===== src/rtl/pattern_loader_if.sv =====
// Host-side load/readback handshakes plus the serial port towards patternbuffer.
// The slave modport is the loader's view; master is the host / pattern-buffer side.
interface pattern_loader_if #(
    parameter int buffer_width = 7
);
    logic                    load_valid;
    logic                    load_ready;
    logic [2:0]              load_addr;
    logic [buffer_width-1:0] load_data;
    logic                    rd_valid;
    logic                    rd_ready;
    logic [buffer_width-1:0] rd_data;
    logic                    busy;
    logic                    sin;
    logic                    ssel;
    logic [2:0]              saddr;
    logic                    sout;

    modport master (
        output load_valid, load_addr, load_data, rd_ready, sout,
        input  load_ready, rd_valid, rd_data, busy, sin, ssel, saddr
    );

    modport slave (
        input  load_valid, load_addr, load_data, rd_ready, sout,
        output load_ready, rd_valid, rd_data, busy, sin, ssel, saddr
    );
endinterface


===== src/rtl/pattern_loader.sv =====
// Serial frame loader/readback engine: collects one buffer of field words, shifts
// them out LSB-first as a single ssel frame and returns the captured sout bits as words.
module pattern_loader #(
    parameter int buffer_width = 7,
    parameter int buffer_size  = 22,
    parameter int sout_latency = 3
) (
    input  logic            clk,
    input  logic            rst_n,
    pattern_loader_if.slave bus
);
    localparam int L    = buffer_width * buffer_size;
    localparam int WC_W = (buffer_size > 1) ? $clog2(buffer_size) : 1;
    localparam int BC_W = (L > 1) ? $clog2(L) : 1;
    localparam int DC_W = (sout_latency > 1) ? $clog2(sout_latency) : 1;
    localparam logic [WC_W-1:0] W_LAST = WC_W'(buffer_size - 1);
    localparam logic [BC_W-1:0] B_LAST = BC_W'(L - 1);
    localparam logic [DC_W-1:0] D_LAST = DC_W'(sout_latency - 1);

    typedef enum logic [2:0] {FILL, SETUP, SHIFT, DRAIN, READ} state_t;

    state_t          state, state_d;
    logic [WC_W-1:0] wcnt, wcnt_d;
    logic [BC_W-1:0] bcnt, bcnt_d;
    logic [DC_W-1:0] dcnt, dcnt_d;
    logic            ld_fire;
    logic [2:0]      addr_lat;

    // Flat frame images: bit k of the vector is frame bit k (word k/bw, bit k%bw).
    logic [L-1:0] ld_bits;
    logic [L-1:0] rb_bits;

    logic [sout_latency-1:0]           vld_pipe;
    logic [sout_latency-1:0][BC_W-1:0] idx_pipe;

    assign bus.load_ready = (state == FILL);
    assign bus.rd_valid   = (state == READ);
    assign bus.busy       = (state != FILL);
    assign bus.rd_data    = rb_bits[int'(wcnt)*buffer_width +: buffer_width];

    always_comb begin
        state_d = state;
        wcnt_d  = wcnt;
        bcnt_d  = bcnt;
        dcnt_d  = dcnt;
        ld_fire = 1'b0;
        unique case (state)
            FILL: begin
                if (bus.load_valid) begin
                    ld_fire = 1'b1;
                    if (wcnt == W_LAST) begin
                        wcnt_d  = '0;
                        state_d = SETUP;
                    end else begin
                        wcnt_d = wcnt + 1'b1;
                    end
                end
            end
            SETUP: begin
                bcnt_d  = '0;
                state_d = SHIFT;
            end
            SHIFT: begin
                if (bcnt == B_LAST) begin
                    bcnt_d  = '0;
                    dcnt_d  = '0;
                    state_d = DRAIN;
                end else begin
                    bcnt_d = bcnt + 1'b1;
                end
            end
            DRAIN: begin
                if (dcnt == D_LAST) begin
                    dcnt_d  = '0;
                    state_d = READ;
                end else begin
                    dcnt_d = dcnt + 1'b1;
                end
            end
            READ: begin
                if (bus.rd_ready) begin
                    if (wcnt == W_LAST) begin
                        wcnt_d  = '0;
                        state_d = FILL;
                    end else begin
                        wcnt_d = wcnt + 1'b1;
                    end
                end
            end
            default: state_d = FILL;
        endcase
    end

    always_ff @(posedge clk or negedge rst_n) begin
        if (!rst_n) begin
            state <= FILL;
            wcnt  <= '0;
            bcnt  <= '0;
            dcnt  <= '0;
        end else begin
            state <= state_d;
            wcnt  <= wcnt_d;
            bcnt  <= bcnt_d;
            dcnt  <= dcnt_d;
        end
    end

    // Serial outputs are registered from next-state so SHIFT cycle k carries bit k.
    always_ff @(posedge clk or negedge rst_n) begin
        if (!rst_n) begin
            ld_bits   <= '0;
            addr_lat  <= '0;
            bus.sin   <= 1'b0;
            bus.ssel  <= 1'b0;
            bus.saddr <= '0;
        end else begin
            if (ld_fire) begin
                ld_bits[int'(wcnt)*buffer_width +: buffer_width] <= bus.load_data;
                if (wcnt == '0)
                    addr_lat <= bus.load_addr;
            end
            if (state_d == SETUP)
                bus.saddr <= addr_lat;
            bus.ssel <= (state_d == SHIFT);
            bus.sin  <= (state_d == SHIFT) && ld_bits[bcnt_d];
        end
    end

    // Capture runs off a delayed ssel/bcnt, independent of the FSM.
    always_ff @(posedge clk or negedge rst_n) begin
        if (!rst_n) begin
            vld_pipe <= '0;
            idx_pipe <= '0;
            rb_bits  <= '0;
        end else begin
            vld_pipe[0] <= bus.ssel;
            idx_pipe[0] <= bcnt;
            for (int i = 1; i < sout_latency; i++) begin
                vld_pipe[i] <= vld_pipe[i-1];
                idx_pipe[i] <= idx_pipe[i-1];
            end
            if (vld_pipe[sout_latency-1])
                rb_bits[idx_pipe[sout_latency-1]] <= bus.sout;
        end
    end
endmodule


===== src/flat_wrapper.sv =====
// flat-port wrapper written by rule: the top's interface ports become plain ports
module pattern_loader_flat 
#(
    parameter int buffer_width = 7,
    parameter int buffer_size  = 22,
    parameter int sout_latency = 3
)
  (clk, rst_n, bus_load_valid, bus_load_addr, bus_load_data, bus_rd_ready, bus_sout, bus_load_ready, bus_rd_valid, bus_rd_data, bus_busy, bus_sin, bus_ssel, bus_saddr);
  pattern_loader_if #(.buffer_width(buffer_width)) bus_i ();
  input  logic clk;
  input  logic rst_n;
  input wire logic [$bits(bus_i.load_valid)-1:0] bus_load_valid;
  input wire logic [$bits(bus_i.load_addr)-1:0] bus_load_addr;
  input wire logic [$bits(bus_i.load_data)-1:0] bus_load_data;
  input wire logic [$bits(bus_i.rd_ready)-1:0] bus_rd_ready;
  input wire logic [$bits(bus_i.sout)-1:0] bus_sout;
  output wire logic [$bits(bus_i.load_ready)-1:0] bus_load_ready;
  output wire logic [$bits(bus_i.rd_valid)-1:0] bus_rd_valid;
  output wire logic [$bits(bus_i.rd_data)-1:0] bus_rd_data;
  output wire logic [$bits(bus_i.busy)-1:0] bus_busy;
  output wire logic [$bits(bus_i.sin)-1:0] bus_sin;
  output wire logic [$bits(bus_i.ssel)-1:0] bus_ssel;
  output wire logic [$bits(bus_i.saddr)-1:0] bus_saddr;
  assign bus_i.load_valid = bus_load_valid;
  assign bus_i.load_addr = bus_load_addr;
  assign bus_i.load_data = bus_load_data;
  assign bus_i.rd_ready = bus_rd_ready;
  assign bus_i.sout = bus_sout;
  assign bus_load_ready = bus_i.load_ready;
  assign bus_rd_valid = bus_i.rd_valid;
  assign bus_rd_data = bus_i.rd_data;
  assign bus_busy = bus_i.busy;
  assign bus_sin = bus_i.sin;
  assign bus_ssel = bus_i.ssel;
  assign bus_saddr = bus_i.saddr;
  pattern_loader #(.buffer_width(buffer_width), .buffer_size(buffer_size), .sout_latency(sout_latency)) u_core (.clk(clk), .rst_n(rst_n), .bus(bus_i));
endmodule

===== config.mk =====
export PLATFORM = asap7
export DESIGN_NAME = pattern_loader_flat
export DESIGN_NICKNAME = d
export VERILOG_FILES = /design/src/rtl/pattern_loader_if.sv /design/src/rtl/pattern_loader.sv /design/src/flat_wrapper.sv
export SDC_FILE = /design/constraint.sdc
export NUM_CORES = 1
export LEC_CHECK = 0
export BUFFER_PORTS_ARGS = -buffer_cell BUFx2_ASAP7_75t_R
export CAP_MARGIN = 30
export CORE_MARGIN = 2.5
export CORE_UTILIZATION = 45
export CORNER = BC
export DETAILED_ROUTE_END_ITERATION = 16
export PLACE_DENSITY = 0.67
export SYNTH_ARGS = -nofsm -noshare
export SYNTH_HDL_FRONTEND = slang
export SYNTH_SLANG_ARGS = --single-unit

===== constraint.sdc =====
# times in ps, capacitances in fF
create_clock -name clk -period 674 [get_ports clk]
set_input_delay 134.8 -clock clk [delete_from_list [all_inputs] [get_ports clk]]
set_output_delay 134.8 -clock clk [all_outputs]
set_load 1 [all_outputs]

==> impl_metrics.yaml, run 1 <==
final_layout:
  syn_to_final_growth_pct: 8.128
  layout.cells.most_common_list: "DFFASRHQNx1, TIEHIx1, AO21x1, NOR2x1, AND2x2"
  antenna_cells: 0
  nets: 2318
  ff_latch_area_um2: 136.8
  post-route-cell-area_um2: 313.8
  utilization: 0.4935
  n_fill_cell: 3186
  final_layout_size_suffix_gt1_frac: 0.2158
  multiInputGateArea_um2: 134.6
clocking:
  cts-htree-levels: 1
  cts_buffer_depth: 3
  cts.reportedPaths.clkPinSlew_ps: 17
  cts.sink_count: 361
  postCtsResizedCells: 0
  root_buffer: "BUFx8"
  cts_buffers: 20
  worstSkewPairLatency_ps: 72
  post-cts-setup-buffer-count: 0
  cts-hold-fix-buffers: 0
  clock_tree_from_tritoncts: "done"
setup_path:
  crit_path_cell_trace: "BUFx3 -> NAND2x1 -> OA22x2 -> OA211x2 -> OR3x1 -> OAI21x1 -> AO32x1 -> BUFx2"
  crit_buf_inv: 2
  worst_path_largest_cell_delay_ps: 81
  worstPathRequired_ps: 539
  r2r_cell_count: 9
  worst_r2r_endpoint: "u_core.bus.sin"
  worst_path_dominant_cell_family: "simple AND/OR/NAND/NOR gates"
  crit_cells: 8
  r2r-start: "u_core.state[0]"
  worst_setup_path_endpoint: "bus_rd_data[6]"
  crit_path_top_delay_cell: "NAND2x1"
  setup.worst_path.start_class: "register"
  cp-startpoint: "u_core.wcnt[0]"
  timing.reg2reg.setup_slack_ps: 191
  path_max_fanout: 67
  crit_path_end_kind: "output port"
  crit_arrival_ps: 421
  worst-setup-path-type: "register to output port"
timing:
  report.final.hold_viol_count: 0
  report.final.setup_viol: 0
  skew_ps: 7.946
  final_worst_setup_slack_ps: 118.7
  setup_repair_after_global_routing_missed_its_margin: "false"
  finalMaxSlewViolations: 32
  fmax_mhz: 1801
  worst_slew_pin_slew_ps: 354.2
  final.setup.tns_ps: 0
  relSlewSlack: -0.1068
  layout_worst_path_cycle_share: 0.8239
  final.min_clock_period_ps: 555.3
placed_design:
  place_hpwl_mm: 4.641
  preCtsSetupSlack_ps: 208.1
  port_bufs: 29
  dpl_cell_area_um2: 304.4
  place.gp.congestion: 0.5922
detailed_routing:
  routed_wire_per_std_cell_um: 2.818
  totalWireLength_mm: 7.185
  antenna_violating_nets_post_route: 0
  detailedRoute.firstPassIterationCount: 5
  first_iter_violations: 690
  post_route_drc: 0
  num_vias: 20710
  drt-vias-per-instance: 8.121
synth:
  synth.yosys.warnings: 1
  yosys.cell_types.count: 38
  netlist_instances: 2039
  postSynthRegisterBits: 361
  share_of_the_yosys_chip_area_belonging_to_registers: 0.4715
  mappedNetlistArea_um2: 290.2
  syn-mean-instance-area_um2: 0.1423
run_status:
  run_status: "complete, but fails checks"
  failed_checks: "slew limit"
floorplanning:
  die_x_um: 30.40
  floorplan.rows: 93
  io_pins: 30
  core_area_um2: 635.9
  fp.dieArea_um2: 923.9
  die-height_um: 30.40
  effective_utilization_at_floorplan: 0.4564
global_route:
  via_count_of_the_first_global_routing_pass: 17670
  pin_count_of_the_biggest_net_entering_global_routing: 106
  grt_first_pass_wirelength_mm: 10.65
  grt_total_usage: 0.08934
  grt_remaining_overflow: 0
hold_path:
  worstHoldStart: "u_core.idx_pipe[9]"
  hold_class: "register to register"
job:
  maxCapViolations: 0
power:
  vdd.ir_drop.worst_v: 0.001990
  static-leakage-power_uw: 0.1717
  power-per-cell-area_nw_per_um2: 4054
## worst min path at each step
stage / endpoint / slack, ps / cells after the start
after floorplan: u_core.idx_pipe[10] / 31 / 1
after global placement: u_core.idx_pipe[13] / 31 / 1
after detailed placement: u_core.vld_pipe[1] / 31 / 1
after CTS: u_core.idx_pipe[20] / 25 / 1
after global routing: u_core.idx_pipe[17] / 26 / 1
final: u_core.idx_pipe[17] / 25 / 1
## flip-flops by register name (all words and copies together) (netlist names)
name / count
u_core.bus.sin: 1
u_core.bcnt: 8
u_core.bus.saddr: 3
u_core.dcnt: 2
u_core.wcnt: 5
u_core.idx_pipe: 24
u_core.ld_bits: 154
u_core.vld_pipe: 3
u_core.state: 3
u_core.addr_lat: 3
u_core.rb_bits: 154
u_core.bus.ssel: 1
## per-layer routing
metal / wire length (µm) / part of all wire / global-route usage / up-vias
M1: - / - / - / 7138
M2: 2586 / 0.36 / 0.2137 / 11950
M3: 3679 / 0.51 / 0.1896 / 1492
M4: 730 / 0.10 / 0.01404 / 123
M5: 186 / 0.026 / 0.01499 / 2
M6: 2 / 0.00028 / 0 / 0
M7: 0 / 0 / 0 / -
## synth_stat cells
cell type / instances / area share
DFFASRHQNx1: 361 / 0.47
AO21x1: 251 / 0.076
NOR2x1: 171 / 0.052
AND2x2: 154 / 0.046
NAND2x1: 146 / 0.044
BUFx2: 145 / 0.036
INVx1: 131 / 0.020
AND3x1: 126 / 0.038
OA21x2: 98 / 0.034
AND4x1: 75 / 0.026
OA211x2: 63 / 0.025
OR2x2: 52 / 0.016
AOI21x1: 48 / 0.019
AOI211x1: 41 / 0.025
OR3x1: 38 / 0.011
OR4x1: 31 / 0.011
OA22x2: 19 / 0.0095
OAI21x1: 19 / 0.0076
BUFx3: 12 / 0.0036
AO32x1: 8 / 0.0032
OA222x2: 7 / 0.0042
XNOR2x2: 6 / 0.0033
OA33x2: 5 / 0.0025
BUFx6f: 4 / 0.0020
INVx2: 4 / 0.00080
OR5x1: 4 / 0.0016
BUFx4f: 3 / 0.0012
INVx3: 3 / 0.00075
AND5x1: 2 / 0.00080
AO211x2: 2 / 0.0016
OA31x2: 2 / 0.0015
OAI22x1: 2 / 0.0010
AND5x2: 1 / 0.0010
AO21x2: 1 / 0.00035
AO221x1: 1 / 0.00050
TIEHIx1: 1 / 0.00015
XNOR2x1: 1 / 0.00060
XOR2x2: 1 / 0.00055
## logic make-up (layout without fill, tap and decap cells)
| logic type | Yosys count | in the layout | synth area share |
|---|---|---|---|
| XOR/XNOR | 8 | 8 | 0.004471 |
| other | 1 | 361 | 0.0001507 |
| flip-flops | 361 | 361 | 0.4715 |
| AO/OA/AOI/OAI | 567 | 567 | 0.2115 |
| AND/OR/NAND/NOR | 800 | 800 | 0.2478 |
| buffers and inverters | 302 | 220 | 0.06455 |
## metrics by stage
stage          power (µW)  hold slack [ps]  cells
2_1_floorplan       639.4            30.83   2399
3_3_place_gp        663.8            31.25   2508
3_5_place_dp        664.6            31.43   2511
4_1_cts              1275            25.17   2547
5_1_grt              1303            25.85   2550
6_report             1272            25.11   2550
## area by class of cell
cell class / instances / share of cell area
sequential: 361 / 0.4361
timing repair buffer: 46 / 0.01566
multi-input combinational: 1375 / 0.4289
tie: 361 / 0.05032
inverter: 138 / 0.01970
tap: 233 / 0.02165
clock buffer: 28 / 0.02402
clock inverter: 8 / 0.003670
## worst reg2reg max path, stage by stage, from the launching register on
cell and delay (ps):
DFFASRHQNx1 65, XOR2x2 33, AND2x2 26, OA22x2 72, INVx2 95, OA211x2 90, OA33x2 29, OA211x2 27
OA211x2 24, AO211x2 17
## report_power, final
part,total [µW],internal (µW),switching (µW)
logic,69.3,15.0,54.2
registers,583,579,4.22
clock network,620,322,298
Power figures use the tool's default switching activity.
==> run 2: changes to the inputs <==
--- a/config.mk
+++ b/config.mk
@@ -5,13 +5,14 @@
 export SDC_FILE = /design/constraint.sdc
 export NUM_CORES = 1
 export LEC_CHECK = 0
+export ABC_AREA = 1
 export BUFFER_PORTS_ARGS = -buffer_cell BUFx2_ASAP7_75t_R
 export CAP_MARGIN = 30
 export CORE_MARGIN = 2.5
 export CORE_UTILIZATION = 45
 export CORNER = BC
 export DETAILED_ROUTE_END_ITERATION = 16
-export PLACE_DENSITY = 0.67
+export PLACE_DENSITY = 0.69
 export SYNTH_ARGS = -nofsm -noshare
 export SYNTH_HDL_FRONTEND = slang
 export SYNTH_SLANG_ARGS = --single-unit
==> constraint.sdc (replaced) <==
# times in ps, capacitances in fF
create_clock -name clk -period 460 [get_ports clk]
set_input_delay 92 -clock clk [delete_from_list [all_inputs] [get_ports clk]]
set_output_delay 92 -clock clk [all_outputs]
set_load 1 [all_outputs]
==> run 2 against run 1 <==
The flow finishes with violations (setup timing). Synthesized cell count increased by 5.5%. Flip-flop and latch count unchanged. Utilization increased by 0.23 points. Sequential share of layout area decreased by 1.1 points. Largest power group unchanged.
==> impl_metrics.yaml, run 2 <==
setup_path:
  crit_buf_inv: 3
  timing.reg2reg.setup_slack_ps: 88
  worst_path_largest_cell_delay_ps: 62
  crit_path_cell_trace: "NOR2x1 -> INVx1 -> BUFx3 -> OAI22x1 -> AO221x1 -> OA21x2 -> OA21x2 -> OAI21x1 -> NAND2x1 -> BUFx2"
  crit_path_end_kind: "output port"
  worstPathRequired_ps: 368
  crit_arrival_ps: 373
  worst-setup-path-type: "register to output port"
  path_max_fanout: 30
  crit_path_top_delay_cell: "DFFASRHQNx1"
  critical_path.most_common_cell: "OA21x2"
  setup.worst_path.start_class: "register"
  worst_path_dominant_cell_family: "compound AO/OA/AOI/OAI gates"
detailed_routing:
  post_route_drc: 0
  first_iter_violations: 652
  totalWireLength_mm: 7.063
  num_vias: 20780
  antenna_violating_nets_post_route: 0
  drt-vias-per-instance: 7.703
  detailedRoute.firstPassIterationCount: 4
  routed_wire_per_std_cell_um: 2.618
clocking:
  postCtsResizedCells: 0
  post-cts-setup-buffer-count: 0
  cts_buffers: 21
  cts-hold-fix-buffers: 0
  cts.reportedPaths.clkPinSlew_ps: 15
  clock_tree_from_tritoncts: "done"
  cts_buffer_depth: 3
  root_buffer: "BUFx8"
  worstSkewPairLatency_ps: 73
  cts-htree-levels: 1
  cts.sink_count: 361
floorplanning:
  io_pins: 30
  effective_utilization_at_floorplan: 0.4557
  floorplan.rows: 94
  fp.dieArea_um2: 939.2
  core_area_um2: 649.6
  die-height_um: 30.65
  die_x_um: 30.65
synth:
  mappedNetlistArea_um2: 296.0
  synth_async_sr_flop_share: 1.000
  postSynthRegisterBits: 361
  synth_compound_area_frac: 0.2237
  yosysMostFrequentCell: "DFFASRHQNx1"
  yosys-top-cells-area: "DFFASRHQNx1, NOR2x1, AO21x1, NAND2x1, OAI21x1"
  dominant_combinational_cell_family_by_area_after_synthesis: "simple AND/OR/NAND/NOR gates"
  netlist_instances: 2151
  synth_largest_area_cell: "DFFASRHQNx1"
  yosys.area_share.simple: 0.2374
  postSynth.topFlopCell: "DFFASRHQNx1"
  yosys.cell_types.count: 37
  share_of_the_yosys_chip_area_belonging_to_registers: 0.4623
  yosysTopAreaCellShare: 0.4623
  synth_xor_area_frac: 0.001625
  synth.yosys.warnings: 1
  synthTopCellsByCount: "DFFASRHQNx1, NOR2x1, AO21x1, NAND2x1, INVx1"
  synth-adder-area-share: 0
  syn-mean-instance-area_um2: 0.1376
timing:
  report.final.hold_viol_count: 0
  final.hold.worst_slack_ps: 18.00
  relSlewSlack: 0.2851
  setup_repair_after_global_routing_missed_its_margin: "false"
  worst_slew_pin_slew_ps: 228.8
  final_worst_setup_slack_ps: -4.555
  layout_worst_path_cycle_share: 1.010
  report.final.setup_viol: 2
  final.min_clock_period_ps: 464.6
  skew_ps: 9.642
  fmax_mhz: 2153
  finalMaxSlewViolations: 0
global_route:
  via_count_of_the_first_global_routing_pass: 18290
  pin_count_of_the_biggest_net_entering_global_routing: 95
  grt_remaining_overflow: 0
  grt_total_usage: 0.08817
  grt_first_pass_wirelength_mm: 10.67
power:
  static-leakage-power_uw: 0.1626
  p_int_uw: 1375
  swShare: 0.2840
  clock_power_share: 0.485
  sw_power_uw: 545.6
  power-per-cell-area_nw_per_um2: 5964
  comb_power_share: 0.067
  seq_power_share: 0.448
  vdd.ir_drop.worst_v: 0.004145
  totalPowerFinal_uw: 1921
final_layout:
  final_cell_count_no_fill: 2698
  final_layout_size_suffix_gt1_frac: 0.1178
  nets: 2463
  ff_latch_area_um2: 136.8
  syn_to_final_growth_pct: 8.811
  n_fill_cell: 3308
  layout.cells.most_common_list: "DFFASRHQNx1, TIEHIx1, NOR2x1, AO21x1, NAND2x1"
  antenna_cells: 0
  largest_registers: "u_core.ld_bits (154), u_core.rb_bits (154), u_core.idx_pipe (24)"
  multiInputGateArea_um2: 137.0
  utilization: 0.4958
placed_design:
  dpl.cell_count: 2660
  preCtsSetupSlack_ps: 84.42
  place_hpwl_mm: 4.720
  port_bufs: 29
  place.gp.congestion: 0.5828
run_status:
  run_status: "complete, but fails checks"
  failed_checks: "setup timing"
hold_path:
  hold_class: "primary input to async pin"
job:
  maxCapViolations: 0
## run 2: through the flow
step	instance area, µm²	TNS (ps)
4_1_cts	321.8	0
3_3_place_gp	313.0	0
2_1_floorplan	311.8	0
6_report	322.1	-7.340
5_1_grt	322.1	0
3_5_place_dp	313.0	0
## run 2: kinds of logic after synthesis
logic type	after synthesis
flops	361
other cells	1
buf+inv	390
compound gates	626
xor+xnor	3
simple gates	770
## run 2: power groups by stage
stage                     Sequential (µW)  Clock, µW  Combinational [µW]
after floorplan                       880          0                85.5
after global placement                882          0                 125
after detailed placement              882          0                 126
after CTS                             862        936                 126
after global routing                  861        967                 136
final                                 861        932                 128
## run 2: area by class of cell
cell class / instances / area share
Multi-Input combinational cell: 1399 / 0.4253
Sequential cell: 361 / 0.4249
Tie cell: 361 / 0.04902
Inverter: 241 / 0.03318
Clock buffer: 28 / 0.02408
Tap cell: 236 / 0.02137
Timing Repair Buffer: 63 / 0.01901
Clock inverter: 9 / 0.003214
## run 2: final timing paths
check,cells past startpoint,start,to
min in group clk,1,u_core.idx_pipe[10],u_core.idx_pipe[18]
hold / removal,1,rst_n,u_core.rb_bits[127]
setup / recovery,10,u_core.wcnt[0],bus_rd_data[5]
hold reg to reg,1,u_core.idx_pipe[10],u_core.idx_pipe[18]
max in group asynchronous,3,rst_n,u_core.ld_bits[91]
setup reg to reg,8,u_core.wcnt[3],u_core.ld_bits[80]
## run 2: layer usage
metal	wire length [µm]	up-vias	GRT usage
M4	795	114	0.01531
M6	0	0	0
M7	0	-	0
M3	3631	1541	0.1876
M2	2497	11850	0.2127
M5	138	2	0.01157
M1	-	7279	-
==> run 3: changes to the inputs <==
--- a/config.mk
+++ b/config.mk
@@ -5,7 +5,6 @@
 export SDC_FILE = /design/constraint.sdc
 export NUM_CORES = 1
 export LEC_CHECK = 0
-export ABC_AREA = 1
 export BUFFER_PORTS_ARGS = -buffer_cell BUFx2_ASAP7_75t_R
 export CAP_MARGIN = 30
 export CORE_MARGIN = 2.5
==> run 3 against run 2 <==
The flow now finishes without violations. Fmax grew 4.9%. Sequential power shrank 0.9%. Cell count shrank 5.0%. Sequential share of layout area grew 1.0 points. Register-to-register slack is essentially flat. Hold slack gained 1.9 ps. Via count shrank 0.31%. Total power shrank 2.7%. Clock power shrank 2%. Critical path depth shrank 2. Clock skew shrank 1.1 ps. Die area shrank 1.6%. Critical endpoint is now bus_rd_data[0]. Largest power group unchanged.
==> impl_metrics.yaml, run 3 (synthesized netlist as in run 1, its figures left out) <==
setup_path:
  worst_r2r_endpoint: "u_core.bus.sin"
  crit_path_top_delay_cell: "DFFASRHQNx1"
  path_max_fanout: 18
  crit_path_cell_trace: "INVx1 -> BUFx3 -> NAND2x1 -> OA211x2 -> AO21x1 -> OAI21x1 -> AO32x1 -> BUFx2"
  r2r_cell_count: 10
  setup.worst_path.start_class: "register"
  crit_path_end_kind: "output port"
  worstPathRequired_ps: 368
  r2r-start: "u_core.state[0]"
  crit_buf_inv: 3
  worst_setup_path_endpoint: "bus_rd_data[0]"
  crit_arrival_ps: 351
  cp-startpoint: "u_core.wcnt[1]"
  worst_path_largest_cell_delay_ps: 78
  crit_cells: 8
  timing.reg2reg.setup_slack_ps: 89
  worst_path_dominant_cell_family: "compound AO/OA/AOI/OAI gates"
  worst-setup-path-type: "register to output port"
power:
  clock_power_share: 0.489
  static-leakage-power_uw: 0.1729
  sw_power_uw: 528.3
  comb_power_share: 0.055
  seq_power_share: 0.456
  vdd.ir_drop.worst_v: 0.003271
  p_int_uw: 1342
  power-per-cell-area_nw_per_um2: 5944
  swShare: 0.2825
global_route:
  grt_remaining_overflow: 0
  pin_count_of_the_biggest_net_entering_global_routing: 121
  grt_first_pass_wirelength_mm: 10.71
  grt_total_usage: 0.08967
  via_count_of_the_first_global_routing_pass: 18000
floorplanning:
  io_pins: 30
  die_x_um: 30.40
  floorplan.rows: 93
  core_area_um2: 635.9
  die-height_um: 30.40
  fp.dieArea_um2: 923.9
  effective_utilization_at_floorplan: 0.4564
final_layout:
  largest_registers: "u_core.ld_bits (154), u_core.rb_bits (154), u_core.idx_pipe (24)"
  final_cell_count_no_fill: 2562
  layout.cells.most_common_list: "DFFASRHQNx1, TIEHIx1, AO21x1, NOR2x1, AND2x2"
  nets: 2330
  final_layout_size_suffix_gt1_frac: 0.2198
  post-route-cell-area_um2: 314.6
  antenna_cells: 0
  syn_to_final_growth_pct: 8.410
detailed_routing:
  totalWireLength_mm: 7.175
  route.m4.wl_um: 788
  drt-vias-per-instance: 8.087
  first_iter_violations: 624
  m2_length_mm: 2.474
  num_vias: 20720
  post_route_drc: 0
  detailedRoute.firstPassIterationCount: 4
  routed_wire_per_std_cell_um: 2.801
  antenna_violating_nets_post_route: 0
  m3_wirelength_mm: 3.745
timing:
  final.min_clock_period_ps: 443.1
  final.setup.tns_ps: 0
  report.final.setup_viol: 0
  finalMaxSlewViolations: 0
  relSlewSlack: 0.01839
  setup_repair_after_global_routing_missed_its_margin: "false"
  worst_slew_pin_slew_ps: 314.1
  skew_ps: 8.518
  layout_worst_path_cycle_share: 0.9632
  report.final.hold_viol_count: 0
  fmax_mhz: 2257
  final.hold.worst_slack_ps: 19.92
placed_design:
  port_bufs: 29
  dpl.cell_count: 2524
  place_hpwl_mm: 4.618
  place.gp.congestion: 0.5885
  dpl_cell_area_um2: 305.3
clocking:
  cts_buffer_depth: 3
  root_buffer: "BUFx8"
  cts_buffers: 20
  postCtsResizedCells: 0
  cts.sink_count: 361
  worstSkewPairLatency_ps: 72
  post-cts-setup-buffer-count: 0
  clock_tree_from_tritoncts: "done"
  cts-htree-levels: 1
  cts-hold-fix-buffers: 0
  cts.reportedPaths.clkPinSlew_ps: 15
hold_path:
  hold_class: "primary input to async pin"
job:
  maxCapViolations: 0
run_status:
  run_status: "finished clean"
run 3: changes by cell type in the layout (fill, tap and decap cells not counted), sizes merged, moves of 27 or more:
cell	before	now
AND2	46	154
AND4	6	75
AOI211	1	41
INV	249	145
NAND2	245	146
NOR2	304	171
NOR3	27	0
OA211	16	63
OAI21	100	19
OR2	9	52
OR3	2	38
run 3: metal layers:
metal | share of wire | global-route usage
M2 | 0.34 | 0.2084
M5 | 0.022 | 0.01316
M3 | 0.52 | 0.1943
M6 | 0.00014 | 0.00006505
M7 | 0.00056 | 0.0005392
M4 | 0.11 | 0.01680
run 3: per-stage QoR:
stage / power (µW) / setup slack (ps) / util
floorplan: 936.8 / 152.2 / -
global placement: 973.5 / 103.0 / 0.4796
detailed placement: 974.9 / 99.83 / 0.4801
CTS: 1870 / 23.59 / 0.4938
global route: 1913 / 8.213 / 0.4948
finish: 1870 / 16.95 / 0.4948
run 3: worst min path at each step:
stage	slack, ps	end	from
3_3_place_gp	31	u_core.idx_pipe[14]	u_core.idx_pipe[6]
2_1_floorplan	31	u_core.idx_pipe[10]	u_core.idx_pipe[2]
4_1_cts	18	u_core.ld_bits[88]	rst_n
3_5_place_dp	31	u_core.idx_pipe[15]	u_core.idx_pipe[7]
6_report	20	u_core.ld_bits[88]	rst_n
5_1_grt	18	u_core.ld_bits[88]	rst_n
run 3: power groups by stage:
stage               logic [µW]  clock network, µW  registers, µW
floorplan                 63.7                  0            873
global placement          98.5                  0            875
detailed placement        99.9                  0            875
CTS                        100                916            854
global route               109                951            853
finish                     103                914            853
run 3: final cells by class:
type	instances	area, µm²
inverter	138	6.182
tap	233	6.794
fill	3150	321.3
tie	361	15.79
clock inverter	9	1.239
multi-input combinational	1375	134.6
timing repair buffer	58	5.701
sequential	361	136.8
clock buffer	27	7.480
